`src/rtl/memory_arbiter.sv`:
```
// Two-requester (fetch / data) arbiter onto a single memory port, one transaction in flight, with watchdog abort.
// Define MEM_ARBITER_RR_EN for round-robin tie-breaking; default is fixed priority (data beats fetch).
module memory_arbiter #(
  parameter int unsigned WATCHDOG_CYCLES = 255
) (
  input  logic        clk,
  input  logic        rst_n,
  input  logic        if_req,
  input  logic [31:0] if_addr,
  output logic        if_gnt,
  output logic        if_rvalid,
  output logic [31:0] if_rdata,
  input  logic        dm_req,
  input  logic [31:0] dm_addr,
  input  logic        dm_we,
  input  logic [1:0]  dm_mask,
  input  logic [31:0] dm_wdata,
  output logic        dm_gnt,
  output logic        dm_rvalid,
  output logic [31:0] dm_rdata,
  output logic        mem_req,
  output logic [31:0] mem_addr,
  output logic        mem_we,
  output logic [1:0]  mem_mask,
  output logic [31:0] mem_wdata,
  input  logic        mem_ready,
  input  logic        mem_rvalid,
  input  logic [31:0] mem_rdata,
  output logic        timeout
);

  typedef enum logic [1:0] {MEM_BYTE, MEM_HALF, MEM_WORD} memory_mask_t;
  typedef enum logic [1:0] {IDLE, WAIT_ACCEPT, WAIT_RESP} state_e;
  typedef enum logic {OWN_IF, OWN_DM} owner_e;

  localparam int unsigned WD_W = $clog2(WATCHDOG_CYCLES + 1);

  state_e            state_q, state_d;
  owner_e            owner_q, owner_d;
  logic [31:0]       addr_q, addr_d;
  logic              we_q, we_d;
  logic [1:0]        mask_q, mask_d;
  logic [31:0]       wdata_q, wdata_d;
  logic [WD_W-1:0]   wdog_q, wdog_d;
  logic              expire;
  logic              pick_dm;
  logic              resp_valid;
  logic [31:0]       resp_data;
`ifdef MEM_ARBITER_RR_EN
  owner_e            last_q, last_d;
`endif

  always_ff @(posedge clk or negedge rst_n) begin
    if (!rst_n) begin
      state_q <= IDLE;
      owner_q <= OWN_IF;
      addr_q  <= '0;
      we_q    <= 1'b0;
      mask_q  <= '0;
      wdata_q <= '0;
      wdog_q  <= '0;
`ifdef MEM_ARBITER_RR_EN
      last_q  <= OWN_IF;
`endif
    end else begin
      state_q <= state_d;
      owner_q <= owner_d;
      addr_q  <= addr_d;
      we_q    <= we_d;
      mask_q  <= mask_d;
      wdata_q <= wdata_d;
      wdog_q  <= wdog_d;
`ifdef MEM_ARBITER_RR_EN
      last_q  <= last_d;
`endif
    end
  end

  assign expire = (wdog_q == WD_W'(WATCHDOG_CYCLES));

  always_comb begin
`ifdef MEM_ARBITER_RR_EN
    pick_dm = dm_req && (!if_req || (last_q == OWN_IF));
`else
    pick_dm = dm_req;
`endif
  end

  always_comb begin
    state_d    = state_q;
    owner_d    = owner_q;
    addr_d     = addr_q;
    we_d       = we_q;
    mask_d     = mask_q;
    wdata_d    = wdata_q;
    wdog_d     = wdog_q;
`ifdef MEM_ARBITER_RR_EN
    last_d     = last_q;
`endif
    if_gnt     = 1'b0;
    dm_gnt     = 1'b0;
    mem_req    = 1'b0;
    timeout    = 1'b0;
    resp_valid = 1'b0;
    resp_data  = '0;
    unique case (state_q)
      IDLE: begin
        // gnt is combinational, so it must also be masked while reset is held
        if (rst_n && (if_req || dm_req)) begin
          if (pick_dm) begin
            dm_gnt  = 1'b1;
            owner_d = OWN_DM;
            addr_d  = dm_addr;
            we_d    = dm_we;
            mask_d  = dm_mask;
            wdata_d = dm_wdata;
          end else begin
            if_gnt  = 1'b1;
            owner_d = OWN_IF;
            addr_d  = if_addr;
            we_d    = 1'b0;
            mask_d  = MEM_WORD;
            wdata_d = '0;
          end
`ifdef MEM_ARBITER_RR_EN
          last_d  = owner_d;
`endif
          wdog_d  = '0;
          state_d = WAIT_ACCEPT;
        end
      end
      WAIT_ACCEPT: begin
        if (expire) begin
          timeout    = 1'b1;
          resp_valid = 1'b1;
          state_d    = IDLE;
        end else begin
          mem_req = 1'b1;
          wdog_d  = wdog_q + WD_W'(1);
          if (mem_ready) state_d = WAIT_RESP;
        end
      end
      WAIT_RESP: begin
        if (mem_rvalid) begin
          resp_valid = 1'b1;
          resp_data  = mem_rdata;
          state_d    = IDLE;
        end else if (expire) begin
          timeout    = 1'b1;
          resp_valid = 1'b1;
          state_d    = IDLE;
        end else begin
          wdog_d = wdog_q + WD_W'(1);
        end
      end
      default: state_d = IDLE;
    endcase
  end

  assign if_rvalid = resp_valid && (owner_q == OWN_IF);
  assign dm_rvalid = resp_valid && (owner_q == OWN_DM);
  assign if_rdata  = if_rvalid ? resp_data : '0;
  assign dm_rdata  = dm_rvalid ? resp_data : '0;

  assign mem_addr  = addr_q;
  assign mem_we    = we_q;
  assign mem_mask  = mask_q;
  assign mem_wdata = wdata_q;

endmodule
```
`config.mk`:
```
export PLATFORM = asap7
export DESIGN_NAME = memory_arbiter
export DESIGN_NICKNAME = d
export VERILOG_FILES = /design/src/rtl/memory_arbiter.sv
export SDC_FILE = /design/constraint.sdc
export NUM_CORES = 1
export LEC_CHECK = 0
export BUFFER_PORTS_ARGS = -buffer_cell BUFx3_ASAP7_75t_R
export CAP_MARGIN = 0
export CORE_MARGIN = 1.5
export CORE_UTILIZATION = 48
export CORNER = TC
export DETAILED_ROUTE_END_ITERATION = 8
export PLACE_DENSITY = 0.83
export SETUP_SLACK_MARGIN = 10.0
export SKIP_CTS_REPAIR_TIMING = 1
export SLEW_MARGIN = 15
export SYNTH_ARGS = -nofsm -noshare
export SYNTH_HDL_FRONTEND = slang
export SYNTH_SLANG_ARGS = --single-unit
```
`constraint.sdc`:
```
# times in ps, capacitances in fF
create_clock -name clk -period 360 [get_ports clk]
set_input_delay 90 -clock clk [delete_from_list [all_inputs] [get_ports clk]]
set_output_delay 90 -clock clk [all_outputs]
set_load 5 [all_outputs]
```
==> Word level (Yosys, flattened, before mapping) <==
Index checks and enable logic that the tools add are counted.
{ "totals": {"regBits": 78, "romBits": 0, "wordCells": 56, "mem_bits_rw": 0, "latchBits": 0, "mem_count": 0, "in_bits": 137, "output_inout_bits": 137} }
{ "op_classes": {"shifts": 0, "muxes": 31, "magnitude_cmp": 0, "reduce_logical": 9, "n_addsub": 1, "mul": 0, "n_eq_ne": 7, "div": 0, "bitwise": 1} }
{ "op_table": {"columns": ["operator", "n"], "rows": [
  ["$mux W32", 6],
  ["$mux W8", 3],
  ["$pmux W8 S3", 1],
  ["$mux W1", 12],
  ["$mux W2", 6],
  ["$add A8 B1 Y8 const B", 1],
  ["$eq A8 B8 Y1 const B", 1],
  ["$ne A3 B3 Y1 const B", 2],
  ["$pmux W2 S3", 1],
  ["$reduce_and A3 Y1", 2],
  ["$ne A2 B2 Y1 const B", 2],
  ["$pmux W1 S2", 2],
  ["$logic_and A1 B1 Y1", 3],
  ["$reduce_bool A3 Y1", 1],
  ["$eq A2 B1 Y1 const B", 1],
  ["$eq A2 B2 Y1 const B", 1],
  ["$logic_not A2 Y1", 1],
  ["$reduce_and A2 Y1", 1],
  ["$logic_or A1 B1 Y1", 1],
  ["$not A1 Y1", 1]
]} }

==> Depth between registers and ports, before layout <==
Gate-level depths: netlist of the first run.
{ "depth": {"word_depth": 6, "ltp_mapped": 7, "ltp_nobuf": 4} }

==> Worst setup path before layout of the first run <==
OpenSTA, ideal clock, no wires.
{ "synth_timing": {"kind": "register -> output", "from": "register state_q[1]", "to": "output port dm_rdata[0]", "path_buffers": 3, "t_arrival_ps": 238.2, "setup_slack_ps": 31.8, "stages_incl_launch_ff": 7, "t_required_ps": 270.0, "path_cell_list": "DFFASRHQNx1 -> BUFx3 -> INVx1 -> AND3x1 -> BUFx2 -> BUFx2 -> AND3x1"} }
{ "synth_via": {"elab_chain_cells": 4, "elab_cells_between_ends": 6, "classes_between": "eq/ne: 2; mux: 3; reduce/logical: 1"} }
{ "synth_lines": {"columns": ["element", "line_no", "source"], "rows": [
  ["start: declaration", "38", "state_e state_q, state_d;"],
  ["start signal: assignment", "66", "state_q <= state_d;"],
  ["$eq A2 B2 Y1 / $eq A2 B1 Y1 (equally long branches)", "106", "unique case (state_q)"],
  ["$pmux W1 S2", "106", null],
  ["$logic_and A1 B1 Y1", "161", "assign dm_rvalid = resp_valid && (owner_q == OWN_DM);"],
  ["$mux W32 *", "163", "assign dm_rdata = dm_rvalid ? resp_data : '0;"],
  ["end: declaration", "20", "output logic [31:0] dm_rdata,"]
]} }
Every way passes the cells marked *; elsewhere a longest branch is shown, timed or not.

==> Final worst setup path of the first run <==
{ "layout_timing": {"from": "register wdog_q[4]", "to": "output port mem_req"} }
{ "layout_via": {"elab_chain_cells": 3} }
{ "layout_lines": {"columns": ["element", "line_no", "source"], "rows": [
  ["start: declaration", "44", "logic [WD_W-1:0] wdog_q, wdog_d;"],
  ["start signal: assignment", "72", "wdog_q <= wdog_d;"],
  ["$eq A8 B8 Y1", "79", "assign expire = (wdog_q == WD_W'(WATCHDOG_CYCLES));"],
  ["$mux W1", "133", "if (expire) begin"],
  ["$mux W1", "106", null],
  ["end: declaration", "21", "output logic mem_req,"]
]} }
Every way passes these cells.

==> results.py, run 1 <==
metrics = {
    "logic_synthesis": {
        "synth_top_cells_by_count": "112 x INVx1, 103 x AND3x1, 78 x DFFASRHQNx1",
        "synthDistinctLibCells": 30,
        "avgSynthCellArea_um2": 0.126,
        "yosys_warnings": 1,
        "seq_area_frac_synth_pct": 44.1,
        "synth_top_area_share_pct": 44.1,
        "yosysMostFrequentCell": "INVx1",
        "synthArstFlopShare_pct": 100,
        "syn_area_um2": 67.0,
        "ys_ff_latch": 78,
        "yosys.area.top_type": "DFFASRHQNx1",
        "synth_cells": 531,
        "yosys_most_used_dff": "DFFASRHQNx1",
        "ys_top_cells_by_area": "DFFASRHQNx1 44%, AND3x1 13%, INVx1 7.3%, OA211x2 5.9%, AOI21x1 5.7%",
    },
    "drt": {
        "vias": 6104,
        "vias_per_cell": 6.31,
        "drt-initial-drc-count": 239,
        "drc": 0,
        "drt-pass1-iter-count": 4,
        "m2_length_um": 666,
        "wl_m3_um": 844,
        "wl_m4_um": 361,
        "wire_per_inst_um": 2.06,
        "ant_nets": 0,
        "wl_um": 1990,
    },
    "floorplan": {
        "placementRows": 43,
        "start_util_pct": 49.0,
        "die-area_um2": 219,
        "dieWidth_um": 14.8,
        "coreArea_um2": 137,
        "ios": 274,
        "die_h_um": 14.8,
    },
    "sta": {
        "whs_ps": 48.8,
        "worst_pin_slew_ps": 229,
        "fin_worst_skew_ps": 3.83,
        "setup_viol": 3,
        "tns_ps": -13.9,
        "maxSlewViolCount": 0,
        "post-route-period-util_pct": 102,
        "grt_setup_unrepaired": "true",
        "timing.fmax_mhz": 2720,
        "slew-limit-headroom_pct": 28.5,
        "setup_ws_ps": -7.78,
        "period_minus_slack_ps": 368,
        "hold_viol": 0,
    },
    "worst_setup_path": {
        "r2r-start": "state_q[1]",
        "max_stage_delay_ps": 87,
        "critical-path-top-delay-family": "simple AND/OR/NAND/NOR gates",
        "end_kind": "primary output",
        "crit_path_max_fanout": 7,
        "cpMaxStageDelayCell": "DFFASRHQNx1",
        "critPathLaunchType": "flip-flop",
        "cpMostUsedCell": "OR3x2",
        "crit_required_ps": 270,
        "crit_type": "reg2out",
        "critPathArrivalTime_ps": 278,
        "critPathBufInv": 1,
        "path_cells": "OR3x2 > OR3x2 > AND2x4 > BUFx6f",
        "worstSetupStartpoint": "wdog_q[4]",
    },
    "cts": {
        "cts-root-buf": "BUFx4",
        "clk_latency_ps": 62,
        "numClockSinks": 78,
        "numCtsBuffers": 9,
        "clk_path_buf_depth": 2,
        "htreeDepth": 3,
        "clk_pin_slew_worst_paths_ps": 23,
        "cts_tree": "done",
    },
    "outcome": {
        "status": "complete, but fails checks",
        "violations": "setup timing",
    },
    "cells_and_area": {
        "n_fill_cell": 711,
        "nets": 1014,
        "insertedDiodeCount": 0,
        "fin_util_pct": 72.8,
        "fin_cells": 967,
        "multiInputGateArea_um2": 29.5,
        "drive_gt1_share_pct": 43.7,
        "syn2layout_area_growth_pct": 48.5,
        "seqCellArea_um2": 29.6,
    },
    "global_routing": {
        "gr-total-overflow": 0,
        "grt_util_all_layers_pct": 10.4,
        "grt_pass1_wl_um": 2910,
        "grt_pass1_vias": 5709,
        "grt_max_degree": 79,
    },
    "min_path": {
        "hold_path_startpoint": "mem_ready",
        "holdCritPathClass": "in2reg",
    },
    "place": {
        "gp_congestion": 0.585,
        "port-buffer-count": 273,
        "dp_cells": 939,
        "place_ws_ps": 29.4,
        "hpwl_um": 1610,
    },
    "power_and_ir_drop": {
        "vdd_drop_max_uv": 6180,
        "p_per_area_nw_per_um2": 15200,
        "power.static_leakage_nw": 88.9,
    },
    "flow_run": {
        "cap_violations": 0,
    },
}
-- layout make-up --
cell class | count | share of cell area, %
Inverter | 112 | 4.94
Tie cell | 78 | 3.43
Sequential cell | 78 | 29.7
Multi-Input combinational cell | 294 | 29.7
Clock inverter | 2 | 0.147
Tap cell | 86 | 2.52
Timing Repair Buffer | 304 | 27.9
Clock buffer | 13 | 1.68
-- worst register-to-register path, stage delays in order, from the launching register on --
cell and delay (ps):
DFFASRHQNx1 64, BUFx3 26, BUFx6f 18, BUFx6f 17, AND2x4 22, NAND2x2 15, BUFx3 20, BUFx6f 32
AO21x1 87
-- per-stage QoR --
step | total power [W] | instance area, um2
after floorplan | 0.00104 | 70.4
after global placement | 0.00130 | 95.0
after detailed placement | 0.00131 | 95.0
after CTS | 0.00148 | 96.8
after global routing | 0.00157 | 99.5
final | 0.00152 | 99.5
-- path summary, 6_finish.rpt --
kind | end | slack (ps) | cells past startpoint
min | state_q[0] | 49 | 3
max | mem_req | -8 | 4
max in group asynchronous | mem_addr[25] | 225 | 2
min reg2reg | mem_addr[7] | 57 | 1
max reg2reg | mem_wdata[14] | 41 | 8
min in group asynchronous | wdog_q[3] | 85 | 2
-- power breakdown --
group	internal, W	total (W)	switching, W
Clock	0.0000888	0.000173	0.0000847
Combinational	0.000372	0.000885	0.000513
Sequential	0.000392	0.000457	0.0000644
Total	0.000853	0.00152	0.000662
-- cells in the final DEF, fill, tap and decap left out, drive strengths merged --
cell type  synthesis  routed
BUF               46     317
INV              112     114
AND3             103     103
DFFASRHQN         78      78
TIEHI              1      78
AO21              39      39
NAND2             37      37
OA211             34      34
AOI21             33      33
OR3                8       8
AND4               6       6
AND2               6       6
OAI22              5       5
OA21               4       4
OAI21              4       4
OR2                3       3
OR4                3       3
NOR3               2       2
NOR2               2       2
AND5               2       2
XOR2               1       1
XNOR2              1       1
AO221              1       1
-- state kept, by name, indices dropped and copies added (netlist names) --
register	count
mem_addr	32
mem_mask	2
mem_wdata	32
mem_we	1
owner_q	1
state_q	2
wdog_q	8
-- kinds of logic (layout without fill, tap and decap cells) --
family	count (synthesis)	in the layout	share of synthesized area, %
buffers and inverters	158	431	12.7
AO/OA/AOI/OAI	120	120	19.4
XOR/XNOR	2	2	0.479
AND/OR/NAND/NOR	172	172	23.2
flip-flops	78	78	44.1
other	1	78	0.0653
-- per-layer routing --
metal	up-vias	global-route usage [%]	share of wire [%]
M7	-	0	0
M6	0	0	0
M5	0	3.34	5.8
M4	98	7.57	18
M3	508	18.9	42
M2	3150	21.8	34
M1	2348	-	-
No activity file was read; power rests on OpenSTA's default activity.
==> run 2: changes to the inputs <==
--- a/config.mk
+++ b/config.mk
@@ -7,11 +7,13 @@
 export LEC_CHECK = 0
 export BUFFER_PORTS_ARGS = -buffer_cell BUFx3_ASAP7_75t_R
 export CAP_MARGIN = 0
+export CELL_PAD_IN_SITES_DETAIL_PLACEMENT = 1
+export CELL_PAD_IN_SITES_GLOBAL_PLACEMENT = 2
 export CORE_MARGIN = 1.5
-export CORE_UTILIZATION = 48
+export CORE_UTILIZATION = 27
 export CORNER = TC
 export DETAILED_ROUTE_END_ITERATION = 8
-export PLACE_DENSITY = 0.83
+export PLACE_DENSITY_LB_ADDON = 0.1
 export SETUP_SLACK_MARGIN = 10.0
 export SKIP_CTS_REPAIR_TIMING = 1
 export SLEW_MARGIN = 15
==> run 2 against run 1 <==
The flow still finishes with violations (setup timing). Core utilization shrank 32 points. Clock-buffer cell count down 2. Via count is 1.1% lower. First-iteration DRC count shrank 28%. Clock skew up 0.32 ps. Worst setup slack improved by 6.7 ps. Worst hold slack lost 0.46 ps. Critical endpoint is now if_rvalid. Largest power group unchanged.
==> results.py, run 2 (synthesis gave the netlist of run 1 again) <==
metrics = {
    "sta": {
        "post-route-period-util_pct": 100,
        "slew-limit-headroom_pct": 45.3,
        "setup_ws_ps": -1.10,
        "timing.fmax_mhz": 2770,
        "fin_worst_skew_ps": 4.15,
        "period_minus_slack_ps": 361,
        "setup_viol": 2,
        "worst_pin_slew_ps": 175,
        "tns_ps": -1.89,
        "hold_viol": 0,
        "maxSlewViolCount": 0,
        "grt_setup_unrepaired": "true",
    },
    "global_routing": {
        "gr-total-overflow": 0,
        "grt_pass1_vias": 5966,
        "grt_pass1_wl_um": 3260,
        "grt_max_degree": 79,
        "grt_util_all_layers_pct": 7.34,
    },
    "drt": {
        "vias": 6039,
        "vias_per_cell": 6.08,
        "ant_nets": 0,
        "drt-initial-drc-count": 173,
        "drt-pass1-iter-count": 4,
        "wire_per_inst_um": 2.24,
        "drc": 0,
        "wl_um": 2230,
    },
    "cts": {
        "numClockSinks": 78,
        "numCtsBuffers": 9,
        "cts_tree": "done",
        "clk_latency_ps": 64,
        "htreeDepth": 3,
        "clk_pin_slew_worst_paths_ps": 24,
        "clk_path_buf_depth": 2,
        "cts-root-buf": "BUFx4",
    },
    "cells_and_area": {
        "nets": 1013,
        "insertedDiodeCount": 0,
        "final_common_cell": "BUFx3",
        "fin_util_pct": 41.2,
        "final_cell_mix": "290 x BUFx3, 112 x INVx1, 102 x AND3x1",
        "fin_area_um2": 99.6,
        "seqCellArea_um2": 29.6,
        "syn2layout_area_growth_pct": 48.7,
        "drive_gt1_share_pct": 43.3,
        "n_fill_cell": 1633,
        "multiInputGateArea_um2": 29.4,
    },
    "worst_setup_path": {
        "critPathArrivalTime_ps": 271,
        "reg2reg_depth": 8,
        "crit_type": "reg2out",
        "crit_path_max_fanout": 4,
        "critPathLaunchType": "flip-flop",
        "crit_required_ps": 270,
        "end_kind": "primary output",
    },
    "place": {
        "gp_congestion": 0.535,
        "place_area_um2": 95.9,
        "port-buffer-count": 273,
        "hpwl_um": 1780,
    },
    "floorplan": {
        "ios": 274,
        "start_util_pct": 27.7,
        "die-area_um2": 352,
        "dieWidth_um": 18.8,
        "coreArea_um2": 242,
        "placementRows": 57,
        "die_h_um": 18.8,
    },
    "flow_run": {
        "cap_violations": 0,
    },
    "min_path": {
        "min_delay_path_depth": 3,
        "holdCritPathClass": "in2reg",
    },
    "outcome": {
        "status": "complete, but fails checks",
        "violations": "setup timing",
    },
    "power_and_ir_drop": {
        "p_per_area_nw_per_um2": 14900,
        "power.static_leakage_nw": 87.7,
        "vdd_drop_max_uv": 3530,
        "total_power_w": 0.00149,
    },
}
-- run 2: per-stage QoR --
step | hold slack, ps | worst slack (ps) | instances
after floorplan | 56.0 | 31.8 | 608
after detailed placement | 58.0 | 29.3 | 967
final | 48.3 | -1.10 | 993
after global placement | 57.5 | 31.0 | 967
after CTS | 46.0 | -40.5 | 981
after global routing | 44.5 | -11.6 | 993
-- run 2: final timing paths --
| path | start | end | slack, ps |
|---|---|---|---|
| max | state_q[1] | if_rvalid | -1 |
| min | mem_ready | state_q[0] | 48 |
| max reg2reg | state_q[1] | mem_wdata[16] | 59 |
| min reg2reg | mem_addr[23] | mem_addr[23] | 57 |
| max in group asynchronous | rst_n | mem_wdata[28] | 261 |
| min in group asynchronous | rst_n | wdog_q[1] | 52 |
-- run 2: power breakdown --
| part | internal [W] | leakage [nW] | switching (W) |
|---|---|---|---|
| logic | 0.000365 | 72.6 | 0.000514 |
| clock network | 0.0000694 | 1.88 | 0.0000875 |
| registers | 0.000392 | 13.2 | 0.0000591 |
| total | 0.000826 | 87.7 | 0.000661 |
-- run 2: final cells by class --
type	count	area share, %
sequential	78	29.7
multi-input combinational	294	29.5
timing repair buffer	303	27.6
inverter	112	4.92
tie	78	3.42
tap	114	3.34
clock buffer	11	1.30
clock inverter	3	0.234
-- run 2: per-layer routing --
metal | wire (um) | part of all wire, % | track usage, % | vias to the layer above
M3 | 909 | 41 | 12.8 | 385
M6 | 0 | 0 | 0 | 0
M7 | 0 | 0 | 0 | -
M4 | 317 | 14 | 5.09 | 137
M1 | - | - | - | 2345
M5 | 166 | 7.4 | 3.31 | 0
M2 | 834 | 37 | 15.3 | 3172
-- run 2: critical path, stage by stage, from the launching register on --
cell and delay [ps]:
DFFASRHQNx1 64, BUFx3 25, XOR2x2 35, AND5x2 36
OA21x2 26, BUFx6f 19
==> run 3: changes to the inputs <==
--- a/config.mk
+++ b/config.mk
@@ -14,6 +14,7 @@
 export CORNER = TC
 export DETAILED_ROUTE_END_ITERATION = 8
 export PLACE_DENSITY_LB_ADDON = 0.1
+export REMOVE_ABC_BUFFERS = 1
 export SETUP_SLACK_MARGIN = 10.0
 export SKIP_CTS_REPAIR_TIMING = 1
 export SLEW_MARGIN = 15
==> run 3 against run 2 <==
The run still ends with setup timing unresolved. Cell count up 0.40%. Clock power up 13%. Power up 2.2%. Clock skew about the same. Highest routed layer unchanged. First-iteration DRC count down 0.58%. Largest power group unchanged. Core utilization up 0.34 points. Clock-buffer cell count up 1.
==> results.py, run 3 (synthesis gave the netlist of run 1 again) <==
metrics = {
    "cts": {
        "clk_path_buf_depth": 2,
        "clk_latency_ps": 64,
        "numCtsBuffers": 9,
        "cts-root-buf": "BUFx4",
        "cts_tree": "done",
        "htreeDepth": 3,
        "numClockSinks": 78,
        "clk_pin_slew_worst_paths_ps": 25,
    },
    "outcome": {
        "status": "complete, but fails checks",
        "violations": "setup timing",
    },
    "global_routing": {
        "gr-total-overflow": 0,
        "grt_util_all_layers_pct": 7.61,
        "grt_pass1_wl_um": 3370,
        "grt_max_degree": 96,
        "grt_pass1_vias": 6034,
    },
    "floorplan": {
        "ios": 274,
        "die_h_um": 18.8,
        "coreArea_um2": 242,
        "start_util_pct": 27.7,
        "dieWidth_um": 18.8,
        "placementRows": 57,
        "die-area_um2": 352,
    },
    "drt": {
        "m2_length_um": 837,
        "wire_per_inst_um": 2.30,
        "wl_um": 2290,
        "wl_m3_um": 970,
        "drt-initial-drc-count": 172,
        "drc": 0,
        "vias": 6217,
        "drt-pass1-iter-count": 3,
        "wl_m4_um": 351,
        "ant_nets": 0,
        "vias_per_cell": 6.24,
    },
    "cells_and_area": {
        "syn2layout_area_growth_pct": 49.9,
        "drive_gt1_share_pct": 43.8,
        "final_common_cell": "BUFx3",
        "nets": 1015,
        "insertedDiodeCount": 0,
        "final_cell_mix": "292 x BUFx3, 111 x INVx1, 101 x AND3x1",
        "n_fill_cell": 1645,
    },
    "worst_setup_path": {
        "critPathLaunchType": "flip-flop",
        "critical-path-top-delay-family": "simple AND/OR/NAND/NOR gates",
        "crit_type": "reg2out",
        "crit_required_ps": 270,
        "crit_path_max_fanout": 6,
        "cpMaxStageDelayCell": "DFFASRHQNx1",
        "worstSetupStartpoint": "wdog_q[4]",
        "critPathBufInv": 1,
        "cpMostUsedCell": "OR3x2",
        "path_cells": "OR3x2 > OR3x2 > AND2x4 > BUFx6f",
        "critPathArrivalTime_ps": 280,
        "max_stage_delay_ps": 85,
        "r2r-start": "state_q[1]",
        "end_kind": "primary output",
    },
    "sta": {
        "setup_ws_ps": -9.64,
        "timing.fmax_mhz": 2710,
        "hold_viol": 0,
        "slew-limit-headroom_pct": 35.0,
        "grt_setup_unrepaired": "true",
        "setup_viol": 38,
        "period_minus_slack_ps": 370,
        "worst_pin_slew_ps": 208,
        "fin_worst_skew_ps": 4.11,
        "maxSlewViolCount": 0,
        "post-route-period-util_pct": 103,
    },
    "min_path": {
        "hold_path_startpoint": "mem_ready",
        "holdCritPathClass": "in2reg",
    },
    "place": {
        "gp_congestion": 0.537,
        "hpwl_um": 1780,
        "place_ws_ps": 33.1,
        "port-buffer-count": 273,
    },
    "power_and_ir_drop": {
        "p_per_area_nw_per_um2": 15100,
        "vdd_drop_max_uv": 3420,
        "power.static_leakage_nw": 89.3,
        "total_power_w": 0.00152,
    },
    "flow_run": {
        "cap_violations": 0,
    },
}
run 3: metrics by stage:
stage | hold WS, ps | setup TNS [ps] | cell area (um2) | util (%) | instances
2_1_floorplan | 56.0 | -8301 | 66.8 | - | 562
3_3_place_gp | 57.6 | 0 | 95.7 | 39.6 | 965
3_5_place_dp | 58.1 | 0 | 95.7 | 39.6 | 965
4_1_cts | 44.8 | -1457 | 97.5 | 40.3 | 981
5_1_grt | 42.8 | -895 | 100 | 41.5 | 997
6_report | 48.3 | -138 | 100 | 41.5 | 997
run 3: per-layer routing:
layer,GRT usage (%),part of all wire [%]
M6,0,0
M4,5.40,15
M2,16.1,37
M5,3.09,5.8
M3,13.3,42
M7,0,0
run 3: final timing paths:
kind	end	depth (start not counted)	slack, ps
worst max-delay path	mem_req	4	-10
worst min-delay path	state_q[0]	3	48
worst max register to register	mem_addr[0]	7	61
worst min register to register	mem_addr[7]	1	57
max in group asynchronous	mem_wdata[2]	2	257
min in group asynchronous	mem_addr[25]	2	54
run 3: layout make-up:
class,instances,area (um2),area share (%)
inverter,112,4.91,4.89
multi-input combinational,294,29.5,29.4
clock buffer,12,1.50,1.49
tap,114,3.32,3.31
tie,78,3.41,3.40
timing repair buffer,305,27.9,27.8
sequential,78,29.6,29.4
clock inverter,4,0.321,0.319
run 3: power by group:
part	total, W	switching (W)	leakage, nW	internal, W
combinational	0.000888	0.000517	73.8	0.000370
sequential	0.000454	0.0000618	13.2	0.000392
clock	0.000178	0.0000957	2.29	0.0000823
total	0.00152	0.000675	89.3	0.000845
run 3: tightest hold or removal path, stage by stage:
cell and delay [ps]:
BUFx3 13, INVx1 6, AO21x1 20
